## src/rtl/dual_rail_minterm_sequencer_pkg.sv

```systemverilog
// Shared types and helpers for the dual-rail minterm sequencer.
// Build option GRAY_SWEEP_EN selects reflected Gray sweep order in stepToIndex.
package dual_rail_minterm_sequencer_pkg;

  localparam int NUM_VARS     = 4;
  localparam int NUM_MINTERMS = 16;

  typedef enum logic [1:0] {
    IDLE,
    DRIVE,
    DONE
  } seq_state_e;

  // The sweep step always counts 0..15; only the minterm presented on the rails changes order.
  function automatic logic [NUM_VARS-1:0] stepToIndex(input logic [NUM_VARS-1:0] step);
`ifdef GRAY_SWEEP_EN
    return step ^ (step >> 1);
`else
    return step;
`endif
  endfunction

endpackage

```

## src/rtl/dual_rail_minterm_sequencer_if.sv

```systemverilog
// Stimulus/response bundle between the sequencer (slave) and whoever commands it and
// hosts the downstream function block (master).
interface dual_rail_minterm_sequencer_if;

  logic                                                     start;
  logic                                                     manual_load;
  logic [dual_rail_minterm_sequencer_pkg::NUM_VARS-1:0]     manual_val;
  logic                                                     f_in;
  logic                                                     a;
  logic                                                     b;
  logic                                                     c;
  logic                                                     d;
  logic                                                     not_a;
  logic                                                     not_b;
  logic                                                     not_c;
  logic                                                     not_d;
  logic [dual_rail_minterm_sequencer_pkg::NUM_VARS-1:0]     index;
  logic                                                     busy;
  logic                                                     done;
  logic [dual_rail_minterm_sequencer_pkg::NUM_MINTERMS-1:0] truth_table;

  modport master (
    output start, manual_load, manual_val, f_in,
    input  a, b, c, d, not_a, not_b, not_c, not_d, index, busy, done, truth_table
  );

  modport slave (
    input  start, manual_load, manual_val, f_in,
    output a, b, c, d, not_a, not_b, not_c, not_d, index, busy, done, truth_table
  );

endinterface

```

## src/rtl/dual_rail_minterm_sequencer_hold_timer.sv

```systemverilog
// Per-minterm hold timer: 8-bit down-counter reloaded at the start of each minterm,
// flagging the capture cycle and the last hold cycle.
module minterm_hold_timer #(
  parameter int HOLD_CYCLES   = 20,
  parameter int SAMPLE_SETTLE = 1
) (
  input  logic clk,
  input  logic rst,
  input  logic load_i,
  input  logic active_i,
  output logic sample_strobe_o,
  output logic expire_o
);

  // Count holds the number of hold cycles still to follow the current one.
  localparam logic [7:0] LOAD_VAL   = 8'(HOLD_CYCLES - 1);
  localparam logic [7:0] SAMPLE_VAL = 8'(SAMPLE_SETTLE - 1);

  logic [7:0] count_q, count_d;

  always_comb begin
    count_d = count_q;
    if (load_i) begin
      count_d = LOAD_VAL;
    end else if (active_i && (count_q != 8'd0)) begin
      count_d = count_q - 8'd1;
    end
  end

  always_ff @(posedge clk) begin
    if (rst) begin
      count_q <= 8'd0;
    end else begin
      count_q <= count_d;
    end
  end

  assign sample_strobe_o = active_i && (count_q == SAMPLE_VAL);
  assign expire_o        = active_i && (count_q == 8'd0);

endmodule

```

## src/rtl/dual_rail_minterm_sequencer.sv

```systemverilog
// Sweeps all 16 minterms onto dual-rail outputs and captures the returned function as a
// truth table; also offers manual single-minterm drive. Sweep order set by GRAY_SWEEP_EN.
module dual_rail_minterm_sequencer
  import dual_rail_minterm_sequencer_pkg::*;
#(
  parameter int HOLD_CYCLES   = 20,
  parameter int SAMPLE_SETTLE = 1
) (
  input  logic                          clk,
  input  logic                          rst,
  dual_rail_minterm_sequencer_if.slave  bus
);

  localparam logic [NUM_VARS-1:0] LAST_STEP = NUM_VARS'(NUM_MINTERMS - 1);

  seq_state_e              state_q, state_d;
  logic [NUM_VARS-1:0]     step_q, step_d;
  logic [NUM_VARS-1:0]     index_q, index_d;
  logic                    busy_q, busy_d;
  logic                    done_q, done_d;
  logic [NUM_MINTERMS-1:0] truthTable_q, truthTable_d;
  logic                    timerLoad;
  logic                    timerActive;
  logic                    sampleStrobe;
  logic                    holdExpire;

  assign timerActive = (state_q == DRIVE);

  minterm_hold_timer #(
    .HOLD_CYCLES   (HOLD_CYCLES),
    .SAMPLE_SETTLE (SAMPLE_SETTLE)
  ) u_hold_timer (
    .clk             (clk),
    .rst             (rst),
    .load_i          (timerLoad),
    .active_i        (timerActive),
    .sample_strobe_o (sampleStrobe),
    .expire_o        (holdExpire)
  );

  always_ff @(posedge clk) begin
    if (rst) begin
      state_q <= IDLE;
    end else begin
      state_q <= state_d;
    end
  end

  always_comb begin
    state_d = state_q;
    case (state_q)
      IDLE:    if (bus.start) state_d = DRIVE;
      DRIVE:   if (holdExpire && (step_q == LAST_STEP)) state_d = DONE;
      DONE:    state_d = IDLE;
      default: state_d = IDLE;
    endcase
  end

  // Status flags are derived from the upcoming state so they line up with it once registered.
  always_comb begin
    step_d       = step_q;
    index_d      = index_q;
    truthTable_d = truthTable_q;
    timerLoad    = 1'b0;
    busy_d       = (state_d == DRIVE);
    done_d       = (state_d == DONE);
    case (state_q)
      IDLE: begin
        if (bus.start) begin
          truthTable_d = '0;
          step_d       = '0;
          index_d      = stepToIndex('0);
          timerLoad    = 1'b1;
        end else if (bus.manual_load) begin
          index_d = bus.manual_val;
        end
      end
      DRIVE: begin
        if (sampleStrobe) begin
          truthTable_d[index_q] = bus.f_in;
        end
        if (holdExpire && (step_q != LAST_STEP)) begin
          step_d    = step_q + 1'b1;
          index_d   = stepToIndex(step_q + 1'b1);
          timerLoad = 1'b1;
        end
      end
      default: ;
    endcase
  end

  always_ff @(posedge clk) begin
    if (rst) begin
      step_q       <= '0;
      index_q      <= '0;
      busy_q       <= 1'b0;
      done_q       <= 1'b0;
      truthTable_q <= '0;
    end else begin
      step_q       <= step_d;
      index_q      <= index_d;
      busy_q       <= busy_d;
      done_q       <= done_d;
      truthTable_q <= truthTable_d;
    end
  end

  // Both rails come from the same index register, so they can never agree.
  assign bus.a           = index_q[3];
  assign bus.b           = index_q[2];
  assign bus.c           = index_q[1];
  assign bus.d           = index_q[0];
  assign bus.not_a       = ~index_q[3];
  assign bus.not_b       = ~index_q[2];
  assign bus.not_c       = ~index_q[1];
  assign bus.not_d       = ~index_q[0];
  assign bus.index       = index_q;
  assign bus.busy        = busy_q;
  assign bus.done        = done_q;
  assign bus.truth_table = truthTable_q;

endmodule

```

## src/flat_wrapper.sv

```systemverilog
// flat-port wrapper written by rule: the top's interface ports become plain ports
module dual_rail_minterm_sequencer_flat import dual_rail_minterm_sequencer_pkg::*;
#(
  parameter int HOLD_CYCLES   = 20,
  parameter int SAMPLE_SETTLE = 1
)
  (clk, rst, bus_start, bus_manual_load, bus_manual_val, bus_f_in, bus_a, bus_b, bus_c, bus_d, bus_not_a, bus_not_b, bus_not_c, bus_not_d, bus_index, bus_busy, bus_done, bus_truth_table);
  dual_rail_minterm_sequencer_if bus_i ();
  input  logic clk;
  input  logic rst;
  input wire logic [$bits(bus_i.start)-1:0] bus_start;
  input wire logic [$bits(bus_i.manual_load)-1:0] bus_manual_load;
  input wire logic [$bits(bus_i.manual_val)-1:0] bus_manual_val;
  input wire logic [$bits(bus_i.f_in)-1:0] bus_f_in;
  output wire logic [$bits(bus_i.a)-1:0] bus_a;
  output wire logic [$bits(bus_i.b)-1:0] bus_b;
  output wire logic [$bits(bus_i.c)-1:0] bus_c;
  output wire logic [$bits(bus_i.d)-1:0] bus_d;
  output wire logic [$bits(bus_i.not_a)-1:0] bus_not_a;
  output wire logic [$bits(bus_i.not_b)-1:0] bus_not_b;
  output wire logic [$bits(bus_i.not_c)-1:0] bus_not_c;
  output wire logic [$bits(bus_i.not_d)-1:0] bus_not_d;
  output wire logic [$bits(bus_i.index)-1:0] bus_index;
  output wire logic [$bits(bus_i.busy)-1:0] bus_busy;
  output wire logic [$bits(bus_i.done)-1:0] bus_done;
  output wire logic [$bits(bus_i.truth_table)-1:0] bus_truth_table;
  assign bus_i.start = bus_start;
  assign bus_i.manual_load = bus_manual_load;
  assign bus_i.manual_val = bus_manual_val;
  assign bus_i.f_in = bus_f_in;
  assign bus_a = bus_i.a;
  assign bus_b = bus_i.b;
  assign bus_c = bus_i.c;
  assign bus_d = bus_i.d;
  assign bus_not_a = bus_i.not_a;
  assign bus_not_b = bus_i.not_b;
  assign bus_not_c = bus_i.not_c;
  assign bus_not_d = bus_i.not_d;
  assign bus_index = bus_i.index;
  assign bus_busy = bus_i.busy;
  assign bus_done = bus_i.done;
  assign bus_truth_table = bus_i.truth_table;
  dual_rail_minterm_sequencer #(.HOLD_CYCLES(HOLD_CYCLES), .SAMPLE_SETTLE(SAMPLE_SETTLE)) u_core (.clk(clk), .rst(rst), .bus(bus_i));
endmodule
```

## config.mk

```make
export PLATFORM = asap7
export DESIGN_NAME = dual_rail_minterm_sequencer_flat
export DESIGN_NICKNAME = d
export VERILOG_FILES = /design/src/rtl/dual_rail_minterm_sequencer_pkg.sv /design/src/rtl/dual_rail_minterm_sequencer_if.sv /design/src/rtl/dual_rail_minterm_sequencer_hold_timer.sv /design/src/rtl/dual_rail_minterm_sequencer.sv /design/src/flat_wrapper.sv
export SDC_FILE = /design/constraint.sdc
export NUM_CORES = 1
export LEC_CHECK = 0
export ABC_AREA = 1
export BUFFER_PORTS_ARGS = -buffer_cell BUFx2_ASAP7_75t_R
export CORE_MARGIN = 1
export CORE_UTILIZATION = 57
export CORNER = BC
export DETAILED_ROUTE_END_ITERATION = 10
export GPL_ROUTABILITY_DRIVEN = 0
export PLACE_DENSITY = 0.81
export SLEW_MARGIN = 20
export SYNTH_ARGS = -nofsm -noshare
export SYNTH_HDL_FRONTEND = slang
export SYNTH_SLANG_ARGS = --single-unit
export TNS_END_PERCENT = 10
```

## constraint.sdc

```tcl
# times in ps, capacitances in fF
create_clock -name clk -period 240 [get_ports clk]
set_input_delay 48 -clock clk [delete_from_list [all_inputs] [get_ports clk]]
set_output_delay 48 -clock clk [all_outputs]
set_load 2 [all_outputs]
```

; ---- Word-level counts from Yosys, hierarchy flattened
; Cells that the tools add are included.
[totals]
wordCells = 59
reg_bits = 36
[op_classes]
n_mux = 20
reduce_logical = 14
eq_ne = 9
magnitude_cmp = 2
bitwise_logic = 4
addsub = 2
[ops]
columns = op, n
row1 = $mux W16, 2
row2 = $pmux W16 S2, 1
row3 = $bwmux W16, 1
row4 = $mux W4, 4
row5 = $pmux W4 S2, 2
row6 = $mux W5, 2
row7 = $reduce_and A3 Y1, 3
row8 = $logic_not A8 Y1, 1
row9 = $reduce_bool A8 Y1, 1
row10 = $sub A8 B1 Y8 const B, 1
row11 = $logic_and A1 B1 Y1, 5
row12 = $lt A4 B5 Y1 const B, 1
row13 = $add A4 B1 Y4 const B, 1
row14 = $demux W1 S4, 1
row15 = $eq A2 B1 Y1 const B, 2
row16 = $eq A4 B4 Y1 const B, 1
row17 = $ge A4 B1 Y1 const B, 1
row18 = $mux W2, 2
row19 = $ne A2 B1 Y1 const B, 2
row20 = $ne A4 B4 Y1 const B, 1
row21 = $not A1 Y1, 4
row22 = $pmux W2 S2, 1
row23 = $reduce_bool A2 Y1, 2
row24 = $mux W1, 3
row25 = other kinds (6), 6

; ---- Longest topological paths before layout
; Gate-level depths: netlist of run 1.
[logic_depth]
ltp_word = 7
ltp_mapped = 9
depth_no_buf = 7

; ---- By module
; Synthesis of run 1 repeated with hierarchy kept, for this count alone.
[unflattened]
hier_cells = 274
hier_area_um2 = 32.965
[by_module_without_submodules]
columns = module, area_per_inst_um2, instances, cells_per_inst, seq_area_each_um2
row1 = dual_rail_minterm_sequencer, 25.865, 1, 218, 7.582
row2 = minterm_hold_timer, 7.100, 1, 56, 2.333

; ---- Least setup slack after synthesis of run 1
; No wires, ideal clock.
[synth_path]
kind = flip-flop to flip-flop
from = register u_core.state_q[1]
to = register u_core.u_hold_timer.count_q[2]
path_buffers = 0
stages_incl_launch_ff = 8
arrival_time_ps = 172.5
synth_period_minus_slack_ps = 187.9
t_required_ps = 224.6
setup_slack_ps = 52.1
path_cell_list = DFFHQNx1 INVx4 NOR2x2 INVx6 AOI21x1 AND2x4 XOR2x1 NOR2x2
[synth_via]
elab_chain_cells = 6
elab_cells_between_ends = 8
cone_classes = 1 x eq/ne / 2 x mux / 5 x reduce/logical
[synth_rtl]
columns = item, line
row1 = from (decl), dual_rail_minterm_sequencer.sv:16  ; seq_state_e state_q, state_d;
row2 = from (signal assigned), dual_rail_minterm_sequencer.sv:45  ; state_q <= state_d;
row3 = $eq A2 B1 Y1, "dual_rail_minterm_sequencer.sv:27, dual_rail_minterm_sequencer.sv:67"
row4 = $logic_and A1 B1 Y1, dual_rail_minterm_sequencer_hold_timer.sv:39  ; assign expire_o = active_i && (count_q == 8'd0);
row5 = $logic_and A1 B1 Y1, dual_rail_minterm_sequencer.sv:82  ; if (holdExpire && (step_q != LAST_STEP)) begin
row6 = $mux W1, dual_rail_minterm_sequencer.sv:82
row7 = $pmux W1 S2, dual_rail_minterm_sequencer.sv:67  ; case (state_q)
row8 = $reduce_or A2 Y1 (no source line), -
row9 = to (signal assigned), dual_rail_minterm_sequencer_hold_timer.sv:34  ; count_q <= count_d;
row10 = to (decl), dual_rail_minterm_sequencer_hold_timer.sv:19  ; logic [7:0] count_q, count_d;
; Parallel ways exist; a longest one is shown, timed or not.
; A chain may end at the register's enable or synchronous reset.

; ---- Worst setup path after layout of run 1
[layout_path]
from = register u_core.u_hold_timer.count_q[0]
to = register u_core.truthTable_q[10] (netlist: u_core.bus.truth_table[10])
[layout_via]
elab_chain_cells = 4
[layout_rtl]
columns = item, line
row1 = $logic_not A8 Y1, dual_rail_minterm_sequencer_hold_timer.sv:38  ; assign sample_strobe_o = active_i && (count_q == SAMPLE_VAL);
row2 = $logic_and A1 B1 Y1, dual_rail_minterm_sequencer_hold_timer.sv:38
row3 = $ne A2 B1 Y1 (no source line), -
row4 = $reduce_and A3 Y1 (no source line), -
row5 = to (signal assigned), dual_rail_minterm_sequencer.sv:104  ; truthTable_q <= truthTable_d;
row6 = to (decl), dual_rail_minterm_sequencer.sv:21  ; logic [NUM_MINTERMS-1:0] truthTable_q, truthTable_d;
; Every way passes these cells.

==> results of run 1 <==
[through the flow]
stage / setup WS [ps] / hold slack, ps
floorplan: 52.1 / 43.1
global placement: 36.9 / 43.1
detailed placement: 32.1 / 43.5
CTS: 34.1 / 22.0
global route: 22.4 / 21.8
finish: 29.1 / 23.3
[cell type report]
type	count	area (um^2)	area share, %
Multi-Input combinational cell	172	18.8	51.8
Sequential cell	34	9.91	27.4
Timing Repair Buffer	42	3.18	8.78
Inverter	41	1.98	5.48
Tap cell	54	1.57	4.35
Clock buffer	8	0.787	2.17
[layout by cell type, fill, tap and decap left out]
cell,instances
BUFx2,44
INVx1,38
NOR2x1,35
DFFHQNx1,34
AOI21x1,32
OAI21x1,28
NAND3x1,17
NAND2x1,13
AND2x2,13
AND3x1,10
AO21x1,8
OA21x2,4
NOR2x2,3
NAND2x2,3
BUFx3,3
INVx6,2
XOR2x2,2
INVx4,1
AND2x4,1
XOR2x1,1
OR3x1,1
AND5x1,1
BUFx12,1
BUFx4f,1
BUFx6f,1
[tightest hold or removal path: stages]
cell	delay, ps
BUFx2	11
AOI21x1	8
AOI21x1	7
[sequential cells by signal (all words and copies together) (netlist names)]
register and flops:
u_core.bus.index 4, u_core.bus.truth_table 16, u_core.state_q 2, u_core.step_q 4, u_core.u_hold_timer.count_q 8
[power by group through the flow]
stage / Clock (W) / Combinational (W) / Sequential, W
finish: 0.000146 / 0.000282 / 0.000261
global route: 0.000153 / 0.000295 / 0.000262
CTS: 0.000147 / 0.000284 / 0.000261
detailed placement: 0 / 0.000283 / 0.000270
global placement: 0 / 0.000281 / 0.000270
floorplan: 0 / 0.000265 / 0.000266
[routing by layer]
layer / vias up / part of all wire [%] / GRT usage [%]
M3: 76 / 52 / 16.1
M2: 1106 / 35 / 14.9
M7: - / 0 / 0
M4: 34 / 7.5 / 2.85
M5: 0 / 5.3 / 3.41
M6: 0 / 0 / 0
M1: 898 / - / -
[cells by family after synthesis]
logic type / count (synthesis) / synth area share [%]
compound gates: 72 / 25.2
xor+xnor: 3 / 1.54
buf+inv: 57 / 10.9
flops: 34 / 30.8
simple gates: 97 / 31.6
[final timing paths]
path	endpoint	slack, ps	from	cells after the start
worst max-delay path	u_core.bus.truth_table[10]	29	u_core.u_hold_timer.count_q[0]	8
worst min-delay path	u_core.bus.index[0]	23	bus_manual_val[0]	3
worst max register to register	u_core.bus.truth_table[10]	29	u_core.u_hold_timer.count_q[0]	8
worst min register to register	u_core.bus.truth_table[2]	44	u_core.bus.truth_table[2]	3
==> metrics.md, run 1 <==
| Metric | Value |
|---|---|
| Headroom to the max-slew limit | `roughly 72%` |
| Vias | `2114` |
| Clock Latency Late Sink | `~38 ps` |
| # diodes | `0` |
| Seq/Total Area, Yosys | `30.8%` |
| CP Launch Type | `flop` |
| M4 wire length | `38 um` |
| DR DRC count | `0` |
| Main synth FF type | `DFFHQNx1` |
| Net Sw Frac | `40.6%` |
| Final Skew | `~3.2 ps` |
| Power density over the cells | `between 15000 and 20000 mW/mm^2` |
| Tot Pwr | `0.000689 W` |
| Clk root buf | `BUFx2` |
| Switching pwr | `0.000280 W` |
| Clock power frac | `21.2%` |
| Slew @ Worst Pin | `89.2 ps` |
| Final nets | `305` |
| Commonest cells in the netlist | `INVx1, NOR2x1, DFFHQNx1` |
| Num rows | `27` |
| Synth Instances | `around 260` |
| Synth area leaders | `DFFHQNx1, AOI21x1, OAI21x1` |
| Placed inst area | `around 35 um^2` |
| Yosys reg bits | `34` |
| Drt via density | `about 6.0` |
| Synth top area share | `30.8%` |
| PostCTS Resize Cnt | `0` |
| Sequential power share | `37.9%` |
| Most common cell in the netlist | `INVx1` |
| Share of post-route cells with drive strength above 1 | `about a quarter` |
| Post-cts hold buffer count | `0` |
| Final setup vio count | `0` |
| Placed insts | `approximately 340` |
| Max Slew Vio Count | `0` |
| Die Y | `9.52 um` |
| Setup crit end kind | `flop` |
| H-tree levels | `2` |
| Number of global-route vias before repair | `approximately 2100` |
| Period utilisation layout | `87.9%` |
| Total core area | `54.3 um^2` |
| DR iter-0 viols | `22` |
| Pre-antenna DRT Iters | `3` |
| Grt total ovfl | `0` |
| Maximum VDD drop | `~0.0048 V` |
| Port bufs | `38` |
| Worst path arrival time | `between 200 and 250 ps` |
| Routed WL | `507 um` |
| Max stage delay on crit path | `roughly 53 ps` |
| CTS buffer count | `5` |
| Die Wd | `roughly 9.5 um` |
| Fin area | `36.2 um^2` |
| First-pass GRT wire length | `885 um` |
| Avg Inst Size Synth | `0.122 um^2` |
| Fin cells | `approximately 350` |
| Final core area utilization | `66.6%` |
| Synth Net Count | `about 270` |
| Initial core utilization | `59.3%` |
| Avg WL per Cell | `between 1 and 1.5 um` |
| Clk slew on worst S/H paths | `24 ps` |
| Post-CTS Setup Bufs | `0` |
| Cell variety after synth | `24` |
| Antenna Nets Post-Route | `0` |
| Setup TNS | `0 ps` |
| Final hold vios | `0` |
| Mapped cell area | `between 30 and 40 um^2` |
| Worst Path Max Fanout | `17` |
| Comb pwr share | `40.9%` |
| Max-cap violations | `0` |
| Worst path bufs/invs | `2` |
| Critical-path top delay cell | `DFFHQNx1` |
| Hold Path Class | `in2reg` |
| Delay-heaviest family, CP | `simple AND/OR/NAND/NOR gates` |
| RSZ-0062 raised after global routing | `no` |
| Ys Warns | `1` |
| Sink Count | `34` |
| Area Growth Syn to Fin | `12.5%` |
| Final HPWL DP | `402 um` |
| Ports | `39` |
| TritonCTS clock tree | `done` |
| Crit path kind | `reg2reg` |
| Fillers | `328` |
| Largest net degree at the start of global routing | `19` |
| Global Route Usage Sum | `7.67%` |
| Routed M2 length | `177 um` |
| Internal Power | `0.000409 W` |
| Largest area contributor in the netlist | `DFFHQNx1` |
| Die area | `90.5 um^2` |
| Clock tree buffer depth | `2` |
| Fin crit period | `211 ps` |
| Peak Freq | `~4700 MHz` |
| Crit path required time | `266 ps` |
| Status | `complete, no violations` |
| Routed length on M3 | `264 um` |
| Leak Pwr | `approximately 21 nW` |
| Worst path cell trace | `NAND2x2 -> NOR2x2 -> NAND2x2 -> OAI21x1 -> BUFx6f -> INVx6 -> OAI21x1 -> AOI21x1` |
| Async S/R FF share, synth | `0%` |
(Power assumes the default switching activity.)
==> run 2, diff against run 1 <==
- CORE_UTILIZATION: 57 -> 59
- CTS_BUF_LIST: not set -> BUFx4_ASAP7_75t_R BUFx8_ASAP7_75t_R
- PLACE_DENSITY: 0.81 -> 0.84
==> metrics.md, run 2 (synthesized netlist as in run 1, its figures left out) <==
| Metric | Value |
|---|---|
| Leak Pwr | `21.4 nW (about the same)` |
| Final hold vios | `0 (unchanged)` |
| Max-cap violations | `0 (unchanged)` |
| Routed M2 length | `187 um (+5.6%)` |
| Crit path kind | `reg2reg` |
| Die area | `88.1 um^2 (-2.7%)` |
| Number of global-route vias before repair | `2084 (-1.1%)` |
| Peak Freq | `4820 MHz (+1.6%)` |
| DR DRC count | `0 (unchanged)` |
| Max stage delay on crit path | `53 ps (about the same)` |
| Headroom to the max-slew limit | `72.9% (+0.77 points)` |
| Routed WL | `509 um (+0.39%)` |
| CTS buffer count | `5 (unchanged)` |
| DR iter-0 viols | `11 (-50%)` |
| Clk root buf | `BUFx4` |
| Initial core utilization | `60.1% (+0.87 points)` |
| Vias | `2080 (-1.6%)` |
| Die Y | `9.39 um (-1.4%)` |
| Worst path arrival time | `237 ps (about the same)` |
| PostCTS Resize Cnt | `0 (unchanged)` |
| Slew @ Worst Pin | `86.8 ps (-2.45 ps)` |
| Area Growth Syn to Fin | `12.4% (about the same)` |
| Critical-path top delay cell | `DFFHQNx1` |
| Delay-heaviest family, CP | `buffers and inverters` |
| Tot Pwr | `0.000694 W (+0.75%)` |
| Hold Path Class | `in2reg` |
| RSZ-0062 raised after global routing | `no` |
| Worst path bufs/invs | `3 (+1)` |
| Worst Path Max Fanout | `18 (+1)` |
| Final Skew | `2.26 ps (-0.894 ps)` |
| Fillers | `311 (-5.2%)` |
| Maximum VDD drop | `0.00536 V (+12%)` |
| Clock Latency Late Sink | `41 ps (+2 ps)` |
| Fin crit period | `208 ps (-3.29 ps)` |
| Routed length on M3 | `263 um (-0.38%)` |
| Num rows | `27 (unchanged)` |
| # diodes | `0 (unchanged)` |
| Pre-antenna DRT Iters | `3 (unchanged)` |
| Clock tree buffer depth | `2 (unchanged)` |
| Ports | `39 (unchanged)` |
| Largest net degree at the start of global routing | `19 (unchanged)` |
| CP Launch Type | `flop` |
| Final nets | `305 (unchanged)` |
| Sink Count | `34 (unchanged)` |
| Power density over the cells | `19200 mW/mm^2 (+0.79%)` |
| Total core area | `53.5 um^2 (-1.4%)` |
| First-pass GRT wire length | `881 um (-0.45%)` |
| Avg WL per Cell | `1.45 um (+0.39%)` |
| Drt via density | `5.93 (-1.6%)` |
| Max FFs per register | `16 (unchanged)` |
| Period utilisation layout | `86.5% (-1.4 points)` |
| Die Wd | `9.39 um (-1.4%)` |
| Commonest non-fill, non-tap cells in the layout | `INVx1, BUFx2, NOR2x1` |
| Post-cts hold buffer count | `0 (unchanged)` |
| Setup TNS | `0 ps (unchanged)` |
| Port bufs | `38 (unchanged)` |
| Setup crit end kind | `flop` |
| Post-CTS Setup Bufs | `0 (unchanged)` |
| Status | `complete, no violations` |
| M4 wire length | `35 um (-7.9%)` |
| Worst path cell trace | `INVx4 -> NOR2x2 -> INVx6 -> OAI21x1 -> BUFx3 -> NAND3x1 -> AOI21x1` |
| Final HPWL DP | `407 um (+1.3%)` |
| Final setup vio count | `0 (unchanged)` |
| Final hold slack | `21.7 ps (-1.61 ps)` |
| Share of post-route cells with drive strength above 1 | `26.6% (unchanged)` |
| Crit path required time | `269 ps (+3 ps)` |
| H-tree levels | `2 (unchanged)` |
| Final core area utilization | `67.6% (+0.95 points)` |
| TritonCTS clock tree | `done` |
| Max Slew Vio Count | `0 (unchanged)` |
| Antenna Nets Post-Route | `0 (unchanged)` |
| Clk slew on worst S/H paths | `17 ps (-7 ps)` |
| Grt total ovfl | `0 (unchanged)` |
| Global Route Usage Sum | `7.72% (+0.046 points)` |
==> run 2: cell count changes in the layout (fill, tap and decap cells not counted) <==
cell    delta
BUFx2      -6
BUFx4      +5
BUFx12     -1
BUFx3      +1
BUFx4f     -1
BUFx6f     -1
BUFx8      +1
INVx2      +1
INVx4      +1
==> run 2: power by group <==
part	switching, W	internal (W)	leakage [nW]
clock network	0.0000784	0.0000725	0.631
logic	0.000184	0.0000969	15.2
registers	0.0000220	0.000240	5.55
total	0.000284	0.000410	21.4
==> run 2: final timing paths <==
check / start / endpoint / slack, ps / cells past startpoint
worst min-delay path: bus_manual_val[0] / u_core.bus.index[0] / 22 / 3
worst min register to register: u_core.bus.truth_table[3] / u_core.bus.truth_table[3] / 43 / 3
worst max-delay path: u_core.state_q[1] / u_core.bus.truth_table[8] / 32 / 7
worst max register to register: u_core.state_q[1] / u_core.bus.truth_table[8] / 32 / 7
==> run 2: routing by layer <==
layer  vias up  track usage [%]  part of all wire, %
M7           -                0                    0
M5           0             3.16                  4.5
M2        1069             15.2                   37
M3          84             16.2                   52
M6           0                0                    0
M1         899                -                    -
M4          28             2.89                  6.9
==> run 2: stage by stage <==
step / setup WS (ps) / cells / instance area, um^2
after floorplan: 52.1 / 263 / 32.2
after global routing: 25.3 / 351 / 36.2
after detailed placement: 33.1 / 343 / 35.4
final: 32.3 / 351 / 36.2
after global placement: 35.2 / 343 / 35.4
after CTS: 34.1 / 351 / 36.2
==> run 2: layout make-up <==
type,instances,area (um^2),area share (%)
sequential,34,9.91,27.4
tap,54,1.57,4.35
multi-input combinational,172,18.8,51.9
timing repair buffer,42,3.12,8.62
inverter,41,1.98,5.48
clock buffer,6,0.685,1.89
clock inverter,2,0.146,0.403
==> run 2: worst min-delay path, delay by kind of cell <==
family	cells	cell delay [ps]
AO/OA/AOI/OAI	2	15
buffers and inverters	1	11
==> run 3, diff against run 2 <==
- RECOVER_POWER: not set -> 25
==> metrics.md, run 3 (synthesized netlist as in run 1, its figures left out) <==
| Metric | Value |
|---|---|
| Commonest non-fill, non-tap cells in the layout | `INVx1, BUFx2, NOR2x1` |
| Clk slew on worst S/H paths | `17 ps (about the same)` |
| Fin cells | `351 (unchanged)` |
| Post-cts hold buffer count | `0 (unchanged)` |
| Max Slew Vio Count | `0 (unchanged)` |
| Routed WL | `509 um (unchanged)` |
| CP Launch Type | `flop` |
| Final HPWL DP | `407 um (unchanged)` |
| Peak Freq | `4670 MHz (-3.0%)` |
| Worst path arrival time | `254 ps (+17 ps)` |
| Final setup vio count | `0 (unchanged)` |
| DR iter-0 viols | `9 (-2)` |
| Slew @ Worst Pin | `87.5 ps (+0.670 ps)` |
| Global Route Usage Sum | `7.72% (unchanged)` |
| TritonCTS clock tree | `done` |
| Status | `complete, no violations` |
| RSZ-0062 raised after global routing | `no` |
| Setup TNS | `0 ps (unchanged)` |
| Maximum VDD drop | `0.00536 V (about the same)` |
| Area of the multi-input gates | `18.7 um^2 (-0.31%)` |
| Setup crit end kind | `flop` |
| Vias | `2068 (-0.58%)` |
| Final hold vios | `0 (unchanged)` |
| Max-cap violations | `0 (unchanged)` |
| Max FFs per register | `16 (unchanged)` |
| H-tree levels | `2 (unchanged)` |
| Placed insts | `343 (unchanged)` |
| DR DRC count | `0 (unchanged)` |
| First-pass GRT wire length | `881 um (unchanged)` |
| Clock Latency Late Sink | `41 ps (about the same)` |
| Pre-antenna DRT Iters | `3 (unchanged)` |
| Number of global-route vias before repair | `2084 (unchanged)` |
| # diodes | `0 (unchanged)` |
| PostCTS Resize Cnt | `0 (unchanged)` |
| Clk root buf | `BUFx4` |
| Final nets | `305 (unchanged)` |
| Initial core utilization | `60.1% (unchanged)` |
| Largest net degree at the start of global routing | `19 (unchanged)` |
| Fillers | `311 (unchanged)` |
| Die Wd | `9.39 um (unchanged)` |
| CTS buffer count | `5 (unchanged)` |
| Share of post-route cells with drive strength above 1 | `26.3% (-0.34 points)` |
| Sink Count | `34 (unchanged)` |
| Port bufs | `38 (unchanged)` |
| Die Y | `9.39 um (unchanged)` |
| Antenna Nets Post-Route | `0 (unchanged)` |
| Final Skew | `2.31 ps (+0.0522 ps)` |
| Clock tree buffer depth | `2 (unchanged)` |
| Total core area | `53.5 um^2 (unchanged)` |
| Drt via density | `5.89 (-0.58%)` |
| Power density over the cells | `19100 mW/mm^2 (-0.11%)` |
| Post-CTS Setup Bufs | `0 (unchanged)` |
| Area Growth Syn to Fin | `12.2%` |
| Crit path kind | `reg2reg` |
| Leak Pwr | `21.4 nW (-0.29%)` |
| Hold Path Class | `in2reg` |
| Period utilisation layout | `89.2% (+2.7 points)` |
| Avg WL per Cell | `1.45 um (unchanged)` |
| Headroom to the max-slew limit | `72.7% (-0.21 points)` |
| Worst Path Max Fanout | `16 (-2)` |
| Die area | `88.1 um^2 (unchanged)` |
| Fin crit period | `214 ps (+6.53 ps)` |
| Crit path required time | `280 ps (+10 ps)` |
| Num rows | `27 (unchanged)` |
| Ports | `39 (unchanged)` |
| Grt total ovfl | `0 (unchanged)` |
| Seq. cell area | `9.91 um^2 (unchanged)` |
run 3: cell count changes in the layout (fill, tap and decap cells not counted):
cell    before  now
NOR2x1      35   36
NOR2x2       3    2
run 3: critical path, cell delays in order (launching register included):
cell and delay [ps]:
DFFHQNx1 51, NAND2x2 19, NOR2x1 28, NAND2x2 24
OAI21x1 18, BUFx3 36, NAND3x1 20, AOI21x1 10
run 3: layout make-up:
cell class	count	area share, %
clock buffer	6	1.90
clock inverter	2	0.404
inverter	41	5.49
multi-input combinational	172	51.8
sequential	34	27.4
tap	54	4.36
timing repair buffer	42	8.64
run 3: worst paths after layout:
check                                                     from                   endpoint  slack [ps]  depth (start not counted)
worst max-delay path            u_core.u_hold_timer.count_q[0]  u_core.bus.truth_table[8]          26                          7
worst min-delay path                         bus_manual_val[0]        u_core.bus.index[0]          22                          3
worst max register to register  u_core.u_hold_timer.count_q[0]  u_core.bus.truth_table[8]          26                          7
worst min register to register       u_core.bus.truth_table[3]  u_core.bus.truth_table[3]          43                          3
run 3: metrics by stage:
step	hold slack (ps)	setup slack [ps]	instance area, um^2	power [W]	util [%]
2_1_floorplan	43.1	52.1	32.2	0.000531	-
3_3_place_gp	43.1	35.2	35.4	0.000549	66.0
3_5_place_dp	43.6	33.1	35.4	0.000551	66.0
4_1_cts	21.2	34.1	36.2	0.000696	67.6
5_1_grt	21.2	17.7	36.1	0.000714	67.5
6_report	21.6	25.8	36.1	0.000692	67.5
run 3: routing by layer:
| metal | global-route usage, % | wire length (um) | vias up |
|---|---|---|---|
| M7 | 0 | 0 | - |
| M6 | 0 | 0 | 0 |
| M5 | 3.16 | 23 | 0 |
| M4 | 2.89 | 36 | 29 |
| M3 | 16.2 | 265 | 82 |
| M2 | 15.2 | 184 | 1058 |
| M1 | - | - | 899 |
run 3: power breakdown:
| part | switching [W] | leakage [nW] | internal [W] |
|---|---|---|---|
| combinational | 0.000182 | 15.2 | 0.0000962 |
| sequential | 0.0000220 | 5.55 | 0.000240 |
| clock | 0.0000785 | 0.631 | 0.0000725 |
